===== src/rtl/io_port_pkg.sv =====
// io_port_pkg: shared defaults and helpers for buffered_io_port.
//   DEFAULT_DATA_W      - bus / port width
//   DEFAULT_IN_DEPTH    - input FIFO entries (power of two, >= 2)
//   DEFAULT_SYNC_STAGES - synchroniser depth on the external strobe (>= 2)
//   cnt_w(depth)        - width of an occupancy count / wrapping pointer
package io_port_pkg;

  localparam int unsigned DEFAULT_DATA_W      = 32;
  localparam int unsigned DEFAULT_IN_DEPTH    = 4;
  localparam int unsigned DEFAULT_SYNC_STAGES = 2;

  function automatic int unsigned cnt_w(input int unsigned depth);
    return $clog2(depth) + 1;
  endfunction

endpackage


===== src/rtl/sync_edge_detect.sv =====
// sync_edge_detect: synchroniser chain followed by a rising-edge detector.
// Ports:
//   Clock      - system clock, rising edge
//   clear      - asynchronous active-low reset
//   async_in   - level input to be synchronised
//   rise_pulse - one-cycle pulse per rising edge of async_in
// With STAGES=1 the input is treated as already synchronous: the single flop
// holds the previous sample and the pulse is produced in the same cycle the
// input first reads high.
module sync_edge_detect #(
  parameter int unsigned STAGES = 2
) (
  input  logic Clock,
  input  logic clear,
  input  logic async_in,
  output logic rise_pulse
);

  if (STAGES == 1) begin : g_direct
    logic prev_q, prev_d;

    always_comb prev_d = async_in;

    always_ff @(posedge Clock or negedge clear) begin
      if (!clear) prev_q <= 1'b0;
      else        prev_q <= prev_d;
    end

    assign rise_pulse = async_in & ~prev_q;
  end else begin : g_sync
    logic [STAGES-1:0] sync_q, sync_d;
    logic              prev_q, prev_d;

    always_comb begin
      sync_d = {sync_q[STAGES-2:0], async_in};
      prev_d = sync_q[STAGES-1];
    end

    always_ff @(posedge Clock or negedge clear) begin
      if (!clear) begin
        sync_q <= '0;
        prev_q <= 1'b0;
      end else begin
        sync_q <= sync_d;
        prev_q <= prev_d;
      end
    end

    assign rise_pulse = sync_q[STAGES-1] & ~prev_q;
  end

endmodule


===== src/rtl/buffered_io_port.sv =====
// buffered_io_port: FIFO-buffered input port and handshaked output port for
// the mini CPU data path.
// Ports:
//   Clock, clear            - clock (rising edge), async active-low reset
//   strobe, input_data      - external capture request (async) and word
//   InPortout               - CPU pop request (one pop per rising edge)
//   BusMuxInInPortout       - FIFO head toward the bus mux (0 when empty)
//   in_empty/in_full/in_count - FIFO status
//   overrun, overrun_clr    - sticky dropped-push flag and its clear
//   BusOut, OutPortin       - bus word and output-register load
//   output_data, out_valid, out_ack - output port and consumer handshake
// Optional (macro IO_PORT_IRQ_EN): irq_mask in, irq out (registered).
module buffered_io_port
  import io_port_pkg::*;
#(
  parameter int unsigned DATA_W      = DEFAULT_DATA_W,
  parameter int unsigned IN_DEPTH    = DEFAULT_IN_DEPTH,
  parameter int unsigned SYNC_STAGES = DEFAULT_SYNC_STAGES
) (
  input  logic                          Clock,
  input  logic                          clear,
  input  logic                          strobe,
  input  logic [DATA_W-1:0]             input_data,
  input  logic                          InPortout,
  output logic [DATA_W-1:0]             BusMuxInInPortout,
  output logic                          in_empty,
  output logic                          in_full,
  output logic [cnt_w(IN_DEPTH)-1:0]    in_count,
  output logic                          overrun,
  input  logic                          overrun_clr,
  input  logic [DATA_W-1:0]             BusOut,
  input  logic                          OutPortin,
  output logic [DATA_W-1:0]             output_data,
  output logic                          out_valid,
`ifdef IO_PORT_IRQ_EN
  input  logic                          irq_mask,
  output logic                          irq,
`endif
  input  logic                          out_ack
);

  localparam int unsigned AW = $clog2(IN_DEPTH);
  localparam int unsigned CW = cnt_w(IN_DEPTH);

  logic              push_pulse, pop_pulse;
  logic              do_push, do_pop;
  logic [CW-1:0]     wr_ptr_q, wr_ptr_d, rd_ptr_q, rd_ptr_d;
  logic              overrun_q, overrun_d;
  logic [DATA_W-1:0] output_data_q, output_data_d;
  logic              out_valid_q, out_valid_d;
  logic [DATA_W-1:0] mem_q [IN_DEPTH];
  logic [DATA_W-1:0] mem_d [IN_DEPTH];

  sync_edge_detect #(.STAGES(SYNC_STAGES)) u_strobe_det (
    .Clock      (Clock),
    .clear      (clear),
    .async_in   (strobe),
    .rise_pulse (push_pulse)
  );

  sync_edge_detect #(.STAGES(1)) u_pop_det (
    .Clock      (Clock),
    .clear      (clear),
    .async_in   (InPortout),
    .rise_pulse (pop_pulse)
  );

  assign in_empty = (wr_ptr_q == rd_ptr_q);
  assign in_full  = (wr_ptr_q[AW] != rd_ptr_q[AW]) &&
                    (wr_ptr_q[AW-1:0] == rd_ptr_q[AW-1:0]);
  assign in_count = wr_ptr_q - rd_ptr_q;

  assign BusMuxInInPortout = in_empty ? '0 : mem_q[rd_ptr_q[AW-1:0]];
  assign overrun           = overrun_q;
  assign output_data       = output_data_q;
  assign out_valid         = out_valid_q;

  always_comb begin
    wr_ptr_d      = wr_ptr_q;
    rd_ptr_d      = rd_ptr_q;
    overrun_d     = overrun_q;
    mem_d         = mem_q;
    output_data_d = output_data_q;
    out_valid_d   = out_valid_q;

    // A pop on the same edge frees the slot, so a push into a full FIFO
    // still lands and is not an overrun.
    do_pop  = pop_pulse & ~in_empty;
    do_push = push_pulse & (~in_full | do_pop);

    if (do_pop) rd_ptr_d = rd_ptr_q + CW'(1);
    if (do_push) begin
      mem_d[wr_ptr_q[AW-1:0]] = input_data;
      wr_ptr_d                = wr_ptr_q + CW'(1);
    end

    if (push_pulse && !do_push) overrun_d = 1'b1;
    else if (overrun_clr)       overrun_d = 1'b0;

    if (OutPortin) begin
      output_data_d = BusOut;
      out_valid_d   = 1'b1;
    end else if (out_ack) begin
      out_valid_d   = 1'b0;
    end
  end

  always_ff @(posedge Clock or negedge clear) begin
    if (!clear) begin
      wr_ptr_q      <= '0;
      rd_ptr_q      <= '0;
      overrun_q     <= 1'b0;
      output_data_q <= '0;
      out_valid_q   <= 1'b0;
    end else begin
      wr_ptr_q      <= wr_ptr_d;
      rd_ptr_q      <= rd_ptr_d;
      overrun_q     <= overrun_d;
      output_data_q <= output_data_d;
      out_valid_q   <= out_valid_d;
    end
  end

  // Storage is not reset; contents are only visible through valid pointers.
  always_ff @(posedge Clock) begin
    mem_q <= mem_d;
  end

`ifdef IO_PORT_IRQ_EN
  logic irq_q, irq_d;

  always_comb irq_d = (~in_empty | overrun_q) & ~irq_mask;

  always_ff @(posedge Clock or negedge clear) begin
    if (!clear) irq_q <= 1'b0;
    else        irq_q <= irq_d;
  end

  assign irq = irq_q;
`endif

endmodule

===== config.mk =====
export PLATFORM = ihp-sg13g2
export DESIGN_NAME = buffered_io_port
export DESIGN_NICKNAME = d
export VERILOG_FILES = /design/src/rtl/io_port_pkg.sv /design/src/rtl/sync_edge_detect.sv /design/src/rtl/buffered_io_port.sv
export SDC_FILE = /design/constraint.sdc
export NUM_CORES = 1
export LEC_CHECK = 0
export ABC_CLOCK_PERIOD_IN_PS = 1100
export BUFFER_PORTS_ARGS = -buffer_cell sg13g2_buf_2
export CORE_MARGIN = 20
export CORE_UTILIZATION = 50
export CTS_CLUSTER_SIZE = 4
export DETAILED_ROUTE_END_ITERATION = 12
export PLACE_DENSITY = 0.88
export SLEW_MARGIN = 20
export SYNTH_ARGS = -nofsm -noshare
export SYNTH_HDL_FRONTEND = slang
export SYNTH_SLANG_ARGS = --single-unit

===== constraint.sdc =====
create_clock -name Clock -period 1.1 [get_ports Clock]
set_input_delay 0.11 -clock Clock [delete_from_list [all_inputs] [get_ports Clock]]
set_output_delay 0.11 -clock Clock [all_outputs]
set_load 0.005 [all_outputs]

==> results.toml, run 1 <==
[sta]
clock.fmax_mhz = 688
timing_max_transition_violations_final = 0
max_slew_margin_vs_limit_pct = 90.9
finalHoldViolCount = 0
timing.final.crit_share_pct = 132
grt_setup_unrepaired = "true"
max_slew.worst_pin.slew_ns = 0.229
final.setup_skew_ns = 0.00803
clock_period_minus_worst_slack_ns = 1.45
setup_slack_ns = -0.353
setup_violations_final = 169
max_fanout_violation_count = 1

[synthesis]
synth-main-ff-cell = "dfrbpq_1"
synth.avg_cell_area_um2 = 29.6
synth.ff_latch_count = 172
synthCells = 470
post_synth_instance_area_um2 = 13900
synth_area_leaders = "dfrbpq_1 (61%), mux2_1 (21%), mux4_1 (8.8%), buf_16 (2.3%), and2_1 (2.1%)"
synth_seq_area_share_pct = 60.5
yosysWarningCount = 1
post-synth-top-area-cell = "dfrbpq_1"
synth_largest_type_area_fraction_pct = 60.5
post_synth_num_cell_types = 26

[cts]
cts_tree = "done"
number_of_buffers_added_by_the_clock_tree_synthesis_step = 49
clock_latency_reported_for_the_late_side_of_the_worst_skew_pair_ns = 0.38
clockBufferDepth = 3
clk_root_buffer_cell = "buf_8"
cts_sinks = 172
clock_slew_at_the_register_clock_pins_of_the_worst_setup_and_hold_paths_ns = 0.03
h_tree_levels = 5

[floorplan]
initial_utilization_pct = 51.4
dieArea_um2 = 42800
fp.dieH_um = 207
tapcell.inserted = 0
placement_rows = 43
floorplan.die.width_um = 207
design.portCount = 142
fp.coreArea_um2 = 27100

[detailed_routing]
drt-total-wl_um = 30300
via_per_inst = 5.64
drt_first_iter_violations = 224
wl_per_cell_um = 32.2
pre_repair_dr_iteration_count = 4
drt_drc_violations_left = 0
final_ant_viol_nets = 0
num_vias = 5315

[place]
numPlacedInstances = 781
gp_routability_congestion = 0.615
port_buffers = 141
detailed_place_hpwl_um = 19900

[critical_path]
path_max_fanout = 7
worst_ep_arrival_time_ns = 1.34
end_kind = "primary output"
critical_path_required_ns = 0.99
setup.worst_path.start_class = "flop"
criticalPathCategory = "reg -> out"

[layout]
stdcell_count = 942
layout-area-overhead-vs-synth_pct = 45.4
regArea_um2 = 8430
antenna_cells_inserted = 0
n_fill_cell = 945
multi_input_area_um2 = 4860
layout-drive-gt1-share_pct = 28.8
design.final.nets = 1003

[run]
maxCapViolations = 0

[global_route]
grt_first_pass_wirelength_um = 44700
gr-usage-all-layers_pct = 9.39
antenna_found_initial = 0
grt_remaining_overflow = 0
number_of_global_route_vias_before_repair = 5843
grt_max_degree = 17

[run_status]
violations_in_the_final_reports = "max-fanout violations, negative setup slack"
run_status = "complete, but fails checks"

[power_and_ir_drop]
fin_total_pwr_mw = 28.9
power_density_nw_per_um2 = 1430
peakVddDrop_mv = 18.3
leakage_nw = 657

[hold_path]
timing.hold.worst.class = "in -> reg"
-- layout by cell type (no fill, tap or decap), types with 4 or more instances in the layout --
cell type      netlist  routed
and2_1              32      32
xnor2_1             10      10
buf_2                3     155
dfrbpq_1           172     168
buf_4                1       7
mux4_1              32      32
inv_1                3      14
buf_8                7      65
mux2_1             160     160
dfrbpq_2             0       4
tiehi                1     128
dlygate4sd3_1        0      71
buf_1               14      34
buf_16               7      33
-- registers in the layout, summed over array words and instances (netlist names) --
| signal | count |
|---|---|
| mem_q | 128 |
| output_data | 32 |
| rd_ptr_q | 3 |
| wr_ptr_q | 3 |
| u_strobe_det.g_sync.sync_q | 2 |
| out_valid | 1 |
| overrun | 1 |
| u_pop_det.g_direct.prev_q | 1 |
| u_strobe_det.g_sync.prev_q | 1 |
-- through the flow --
| step | util, % | cell area [um2] | setup TNS (ns) | setup slack, ns | hold slack (ns) |
|---|---|---|---|---|---|
| final | 74.8 | 20300 | -28.80 | -0.353 | 0.111 |
| after global routing | 74.8 | 20300 | -42.05 | -0.481 | 0.0878 |
| after floorplan | - | 14900 | -8.84 | -0.124 | 0.142 |
| after detailed placement | 60.6 | 16400 | -12.96 | -0.130 | 0.191 |
| after CTS | 73.5 | 19900 | -21.04 | -0.320 | 0.0998 |
| after global placement | 60.6 | 16400 | -5.57 | -0.0852 | 0.184 |
-- cells by family after synthesis --
logic type	share of synthesized area, %
flip-flops	60.5
XOR/XNOR	1.25
multiplexers	29.6
AND/OR/NAND/NOR	3.73
other	0.0521
AO/OA/AOI/OAI	0.248
buffers and inverters	4.61
-- synthesized netlist by cell type, types with 2 or more instances --
library cell    n
and3_1          2
mux4_1         32
a21o_1          2
nand4_1         3
buf_1          14
nand2b_1        3
xnor2_1        10
buf_8           7
dfrbpq_1      172
nor2_1          2
nand3_1         2
nor2b_1         3
buf_2           3
buf_16          7
and2_1         32
mux2_1        160
nand2_1         4
inv_1           3
xor2_1          2
-- final timing paths --
path / start / cells after the start / end / slack, ns
max in group asynchronous: clear / 3 / u_strobe_det.g_sync.prev_q$_DFF_PN0_ / 0.45
setup / recovery: rd_ptr_q[0]$_DFFE_PN0P_ / 8 / BusMuxInInPortout[25] / -0.35
hold reg to reg: u_strobe_det.g_sync.sync_q[0]$_DFF_PN0_ / 0 / u_strobe_det.g_sync.sync_q[1]$_DFF_PN0_ / 0.20
setup reg to reg: rd_ptr_q[0]$_DFFE_PN0P_ / 7 / mem_q[114]$_DFFE_PP_ / -0.19
hold / removal: OutPortin / 3 / output_data[19]$_DFFE_PN0P_ / 0.11
min in group asynchronous: clear / 2 / output_data[28]$_DFFE_PN0P_ / 0.35
-- what timing repair did --
action / in CTS / in global routing
setup buffers: 24 / 11
resized for setup: 64 / 35
pin swaps: 10 / 9
hold buffers: 71 / 0
hold endpoints to repair: 167 / 0
setup endpoints to repair: 162 / 169
-- worst max-delay path: stages (launching register included) --
cell	delay, ns
dfrbpq_2	0.20
xnor2_1	0.12
buf_2	0.12
nand3_1	0.09
buf_2	0.11
buf_4	0.08
buf_8	0.08
and2_1	0.08
buf_2	0.08
-- metal layers --
layer   global-route usage, %  routed length (um)  vias to the layer above
Metal1                      -                   -                     2691
Metal4                  0.231                 426                        0
Metal2                   24.3               17000                     2550
Metal5                      0                   0                        -
Metal3                   14.2               12900                       74
-- area by class of cell --
cell class,instances,area share (%)
Timing Repair Buffer,316,21.9
Inverter,3,0.107
Clock buffer,49,7.43
Clock inverter,12,0.322
Multi-Input combinational cell,262,24.0
Tie cell,128,4.59
Sequential cell,172,41.6
-- report_power, final --
group          total [mW]  internal [mW]  switching, mW
logic                9.60           6.24           3.35
registers            12.9           11.9          0.979
clock network        6.42           4.35           2.07
(Power assumes the default switching activity.)
==> run 2, diff against run 1 <==
Settings changed: ABC_AREA from default to 1, CORE_UTILIZATION 50 to 52, PLACE_DENSITY 0.88 to 0.89.
==> results.toml, run 2 <==
[cts]
number_of_buffers_added_by_the_clock_tree_synthesis_step = 49
clock_slew_at_the_register_clock_pins_of_the_worst_setup_and_hold_paths_ns = 0.03
cts_tree = "done"
clock_latency_reported_for_the_late_side_of_the_worst_skew_pair_ns = 0.38
clockBufferDepth = 3
clk_root_buffer_cell = "buf_8"
h_tree_levels = 5
cts_sinks = 172

[place]
detailed_place_hpwl_um = 26400
gp_routability_congestion = 0.594
numPlacedInstances = 1240
port_buffers = 141

[floorplan]
dieArea_um2 = 47700
tapcell.inserted = 0
initial_utilization_pct = 53.4
fp.coreArea_um2 = 31000
design.portCount = 142
placement_rows = 46
fp.dieH_um = 218
floorplan.die.width_um = 218

[synthesis]
synth_largest_type_area_fraction_pct = 51.0
synth.avg_cell_area_um2 = 18.6
synthCells = 888
synth_seq_area_share_pct = 51.0
synth-main-ff-cell = "dfrbpq_1"
synthMostInstantiatedCell = "nand2_2"
post_synth_instance_area_um2 = 16500
synth.ff_latch_count = 172
synth_area_leaders = "dfrbpq_1 (51%), nand2_2 (16%), nand4_1 (8.4%), buf_16 (3.6%), mux2_1 (3.5%)"
post_synth_num_cell_types = 24
post-synth-top-area-cell = "dfrbpq_1"
yosysWarningCount = 1
yosys-top-cells-count = "nand2_2 (241), dfrbpq_1 (172), nand4_1 (128)"

[layout]
max_flop_register = "mem_q"
largest_register_ff_count = 128
layout-area-overhead-vs-synth_pct = 45.9
antenna_cells_inserted = 0
layout_common_cells = "nand2_2 (254), buf_2 (181), dfrbpq_1 (168)"
layout-drive-gt1-share_pct = 43.7
layout.core_utilization_pct = 77.9
final_common_cell = "nand2_2"
design.final.nets = 1478
stdcell_count = 1417

[power_and_ir_drop]
peakVddDrop_mv = 23.0
leakage_nw = 729
power_density_nw_per_um2 = 1360

[detailed_routing]
pre_repair_dr_iteration_count = 5
drt_drc_violations_left = 0
num_vias = 9426
via_per_inst = 6.65
wl_per_cell_um = 35.1
final_ant_viol_nets = 0
drt_first_iter_violations = 1059
drt-total-wl_um = 49700

[critical_path]
criticalPathCategory = "reg -> out"
path_max_fanout = 7
r2r_setup_slack_ns = -0.34
critical_path_required_ns = 0.99
setup.worst_path.start_class = "flop"
end_kind = "primary output"
worst_ep_arrival_time_ns = 1.45

[sta]
finalHoldViolCount = 0
max_slew_margin_vs_limit_pct = 87.7
final.setup_skew_ns = 0.0108
grt_setup_unrepaired = "true"
setup_total_negative_slack_ns = -52.57
timing.final.crit_share_pct = 142
worst_hold_slack_after_final_layout_ns = 0.0260
setup_slack_ns = -0.457
setup_violations_final = 171
clock_period_minus_worst_slack_ns = 1.56
max_slew.worst_pin.slew_ns = 0.309
max_fanout_violation_count = 1
clock.fmax_mhz = 642
timing_max_transition_violations_final = 0

[global_route]
grt_first_pass_wirelength_um = 68200
antenna_found_initial = 0
number_of_global_route_vias_before_repair = 8869
grt_max_degree = 17
gr-usage-all-layers_pct = 12.6
grt_remaining_overflow = 0

[run_status]
violations_in_the_final_reports = "max-fanout violations, negative setup slack"
run_status = "complete, but fails checks"

[hold_path]
timing.hold.worst.class = "in -> reg"

[run]
maxCapViolations = 0
run 2: cell count changes in the layout (fill, tap and decap cells not counted), moves of 18 or more:
cell and delta:
a21oi_1 +28, a221oi_1 +32, and2_1 -32, buf_1 +46, buf_16 +18, buf_2 +26, buf_8 +27, inv_1 +35
mux2_1 -128, mux4_1 -32, nand2_2 +252, nand4_1 +125, nor2_2 +22, o21ai_1 +34
run 2: critical path, cell delays in order (launching register included):
cell	delay, ns
dfrbpq_2	0.20
buf_8	0.10
buf_16	0.08
buf_16	0.08
buf_1	0.07
o21ai_1	0.15
a21oi_1	0.09
a221oi_1	0.14
nor2_1	0.07
buf_2	0.09
run 2: report_power, final:
part           switching [mW]  total [mW]  internal, mW
logic                    6.60        13.5          6.91
registers                1.19        12.8          11.6
clock network            2.24        6.59          4.35
run 2: metal layers:
layer	track usage (%)	routed length, um	vias up
Metal1	-	-	4131
Metal2	33.6	24500	4496
Metal3	17.0	19000	787
Metal4	1.95	6150	12
Metal5	0	57	-
run 2: timing repair:
| action | 4_1_cts | 5_1_grt |
|---|---|---|
| setup buffers | 34 | 16 |
| hold buffers | 69 | 0 |
| gates resized for setup | 147 | 50 |
| pin swaps | 40 | 32 |
| setup endpoints to repair | 167 | 171 |
| hold endpoints to repair | 165 | 0 |
run 2: cell type report:
type                    instances  area (um2)
flip-flops and latches        172        8430
fillers                       984        6830
inverters                      40         234
tie cells                     128         929
multi-input cells             587        6570
repair buffers                429        6400
clock buffers                  49        1500
clock inverters                12        65.3
run 2: cells by family after synthesis:
family	after synthesis	share of synthesized area, %
xor gates and xnor gates	10	0.878
DFF	172	51.0
other	1	0.0439
buffers and inverters	128	10.2
AOI/OAI and AO/OA	102	6.67
muxes	32	3.51
and+or+nand+nor	443	27.7
run 2: per-stage QoR:
stage	worst slack, ns	power [mW]	area, um2
finish	-0.457	32.9	24100
global placement	-0.0478	21.5	19300
global route	-0.589	34.1	24100
CTS	-0.375	30.9	23600
detailed placement	-0.164	21.8	19400
floorplan	0.0260	18.1	17500
run 2: worst paths after layout:
kind	start	to	cells after the start
worst max-delay path	rd_ptr_q[0]$_DFFE_PN0P_	BusMuxInInPortout[17]	9
min in group asynchronous	clear	output_data[26]$_DFFE_PN0P_	2
max in group asynchronous	clear	overrun$_DFFE_PN0P_	4
worst max register to register	rd_ptr_q[1]$_DFFE_PN0P_	mem_q[94]$_DFFE_PP_	11
worst min-delay path	OutPortin	output_data[9]$_DFFE_PN0P_	2
worst min register to register	u_strobe_det.g_sync.sync_q[0]$_DFF_PN0_	u_strobe_det.g_sync.sync_q[1]$_DFF_PN0_	0
==> run 3, diff against run 2 <==
Settings changed: BUFFER_PORTS_ARGS -buffer_cell sg13g2_buf_2 to default, CORE_UTILIZATION 52 to 57, DONT_BUFFER_PORTS from default to 1, PLACE_DENSITY 0.89 to 0.9.
==> results.toml, run 3 (synthesis gave the netlist of run 2 again) <==
[floorplan]
placement_rows = 44
tapcell.inserted = 0
initial_utilization_pct = 58.5
fp.coreArea_um2 = 28300
floorplan.die.width_um = 210
fp.dieH_um = 210
design.portCount = 142
dieArea_um2 = 44200

[cts]
clock_slew_at_the_register_clock_pins_of_the_worst_setup_and_hold_paths_ns = 0.03
clk_root_buffer_cell = "buf_8"
clock_latency_reported_for_the_late_side_of_the_worst_skew_pair_ns = 0.38
h_tree_levels = 5
number_of_buffers_added_by_the_clock_tree_synthesis_step = 49
clockBufferDepth = 3
cts_tree = "done"
cts_sinks = 172

[detailed_routing]
num_vias = 8745
drt-total-wl_um = 47000
pre_repair_dr_iteration_count = 4
drt_drc_violations_left = 0
final_ant_viol_nets = 0
drt_first_iter_violations = 940
wl_per_cell_um = 36.9
via_per_inst = 6.88

[critical_path]
critical_path.cell_chain = "buf_8 > buf_16 > buf_16 > o21ai_1 > a21oi_1 > a221oi_1 > nor2_2"
count_of_buffer_and_inverter_cells_on_the_critical_path = 3
r2r.worst_path.cells = 12
critical_path_required_ns = 0.99
crit_path_top_delay_cell = "a221oi_1"
critical_path_cell_count = 7
setup.worst_path.start_class = "flop"
end_kind = "primary output"
critical_path.reg2reg.startpoint = "rd_ptr_q[0]$_DFFE_PN0P_"
path_max_fanout = 7
timing.critical_path.max_delay_family = "compound AO/OA/AOI/OAI gates"
timing.critical_path.mode_cell = "buf_16"
cp-startpoint = "rd_ptr_q[0]$_DFFE_PN0P_"
r2r_setup_slack_ns = -0.38
criticalPathCategory = "reg -> out"
crit_path_max_incr_delay_ns = 0.23
endpoint = "BusMuxInInPortout[1]"
timing.rr.end = "mem_q[96]$_DFFE_PP_"
worst_ep_arrival_time_ns = 1.39

[layout]
layout-drive-gt1-share_pct = 40.0
final_common_cell = "nand2_2"
design.final.nets = 1333
antenna_cells_inserted = 0
largest_register_ff_count = 128
layout-area-overhead-vs-synth_pct = 39.3
max_flop_register = "mem_q"
layout_common_cells = "nand2_2 (258), dfrbpq_1 (168), nand4_1 (128), tiehi (128), buf_8 (100)"

[power_and_ir_drop]
peakVddDrop_mv = 16.3
comb_power_share_pct = 39.6
sw_frac_of_total_pct = 30.3
power_switching_mw = 9.71
leakage_nw = 618
p_seq_share_pct = 40.0
intPower_mw = 22.3
power_density_nw_per_um2 = 1390
clockPowerShare_pct = 20.4

[sta]
final.setup_skew_ns = 0.0107
max_fanout_violation_count = 1
max_slew.worst_pin.slew_ns = 0.283
worst_hold_slack_after_final_layout_ns = 0.0907
clock.fmax_mhz = 668
finalHoldViolCount = 0
clock_period_minus_worst_slack_ns = 1.50
timing_max_transition_violations_final = 0
grt_setup_unrepaired = "true"
timing.final.crit_share_pct = 136
setup_total_negative_slack_ns = -50.90
max_slew_margin_vs_limit_pct = 88.7
setup_slack_ns = -0.396
setup_violations_final = 170

[global_route]
antenna_found_initial = 0
grt_remaining_overflow = 0
gr-usage-all-layers_pct = 12.8
number_of_global_route_vias_before_repair = 8229
grt_max_degree = 45
grt_first_pass_wirelength_um = 64400

[run_status]
run_status = "complete, but fails checks"
violations_in_the_final_reports = "max-fanout violations, negative setup slack"

[run]
maxCapViolations = 0

[place]
port_buffers = 0
detailed_place_hpwl_um = 25100
gp_routability_congestion = 0.574

[hold_path]
timing.hold.worst.class = "in -> reg"
## run 3: cell count changes in the layout (fill, tap and decap cells not counted), moves of 5 or more
cell / previous run / this run
buf_2: 181 / 39
buf_8: 92 / 100
buf_1: 80 / 64
buf_4: 5 / 10
nor2_1: 18 / 3
nor2_2: 23 / 38
## run 3: power groups by stage
stage	combinational [mW]	clock (mW)	sequential, mW
6_report	12.7	6.55	12.8
5_1_grt	13.5	6.82	13.0
4_1_cts	10.9	6.43	12.7
3_5_place_dp	8.18	0	12.6
3_3_place_gp	7.93	0	12.5
2_1_floorplan	5.71	0	12.4
## run 3: layer usage
layer	wire length [um]	share of wire [%]	global-route usage, %	vias to the layer above
Metal3	17900	38	17.4	638
Metal5	51	0.11	0	-
Metal4	4850	10	0.977	6
Metal2	24200	51	34.8	4254
Metal1	-	-	-	3847
## run 3: area by class of cell
type	count	area (um2)
Fill cell	820	5230
Timing Repair Buffer	284	5230
Clock inverter	12	65.3
Multi-Input combinational cell	587	6630
Clock buffer	49	1500
Inverter	40	240
Sequential cell	172	8430
Tie cell	128	929
## run 3: timing repair
item	CTS	global route
hold endpoints to repair	208	0
hold buffers	70	0
setup endpoints to repair	163	171
setup buffers	35	15
gates resized for setup	161	70
pin swaps	43	25
## run 3: metrics by stage
stage          power [mW]  instance area (um2)  util [%]  cells  setup WS (ns)
2_1_floorplan        18.1                17500         -   1015         0.0260
3_3_place_gp         20.5                18100      64.1   1087         -0.101
3_5_place_dp         20.8                18100      64.1   1087         -0.156
4_1_cts              30.0                22400      79.2   1249         -0.284
5_1_grt              33.3                23000      81.5   1272         -0.471
6_report             32.0                23000      81.5   1272         -0.396
## run 3: tightest hold or removal path, delay by kind of cell
kind | cells | cell delay, ns
AND/OR/NAND/NOR | 2 | 0.16
buffers and inverters | 1 | 0.11
AO/OA/AOI/OAI | 1 | 0.05
## run 3: worst min-delay path by stage
stage	startpoint	endpoint	slack, ns	depth (start not counted)
final	InPortout	overrun$_DFFE_PN0P_	0.09	4
after global placement	strobe	u_strobe_det.g_sync.sync_q[0]$_DFF_PN0_	0.14	0
after detailed placement	strobe	u_strobe_det.g_sync.sync_q[0]$_DFF_PN0_	0.14	0
after global routing	strobe	u_strobe_det.g_sync.sync_q[0]$_DFF_PN0_	0.09	1
after floorplan	InPortout	u_pop_det.g_direct.prev_q$_DFF_PN0_	0.14	0
after CTS	InPortout	rd_ptr_q[2]$_DFFE_PN0P_	0.07	5
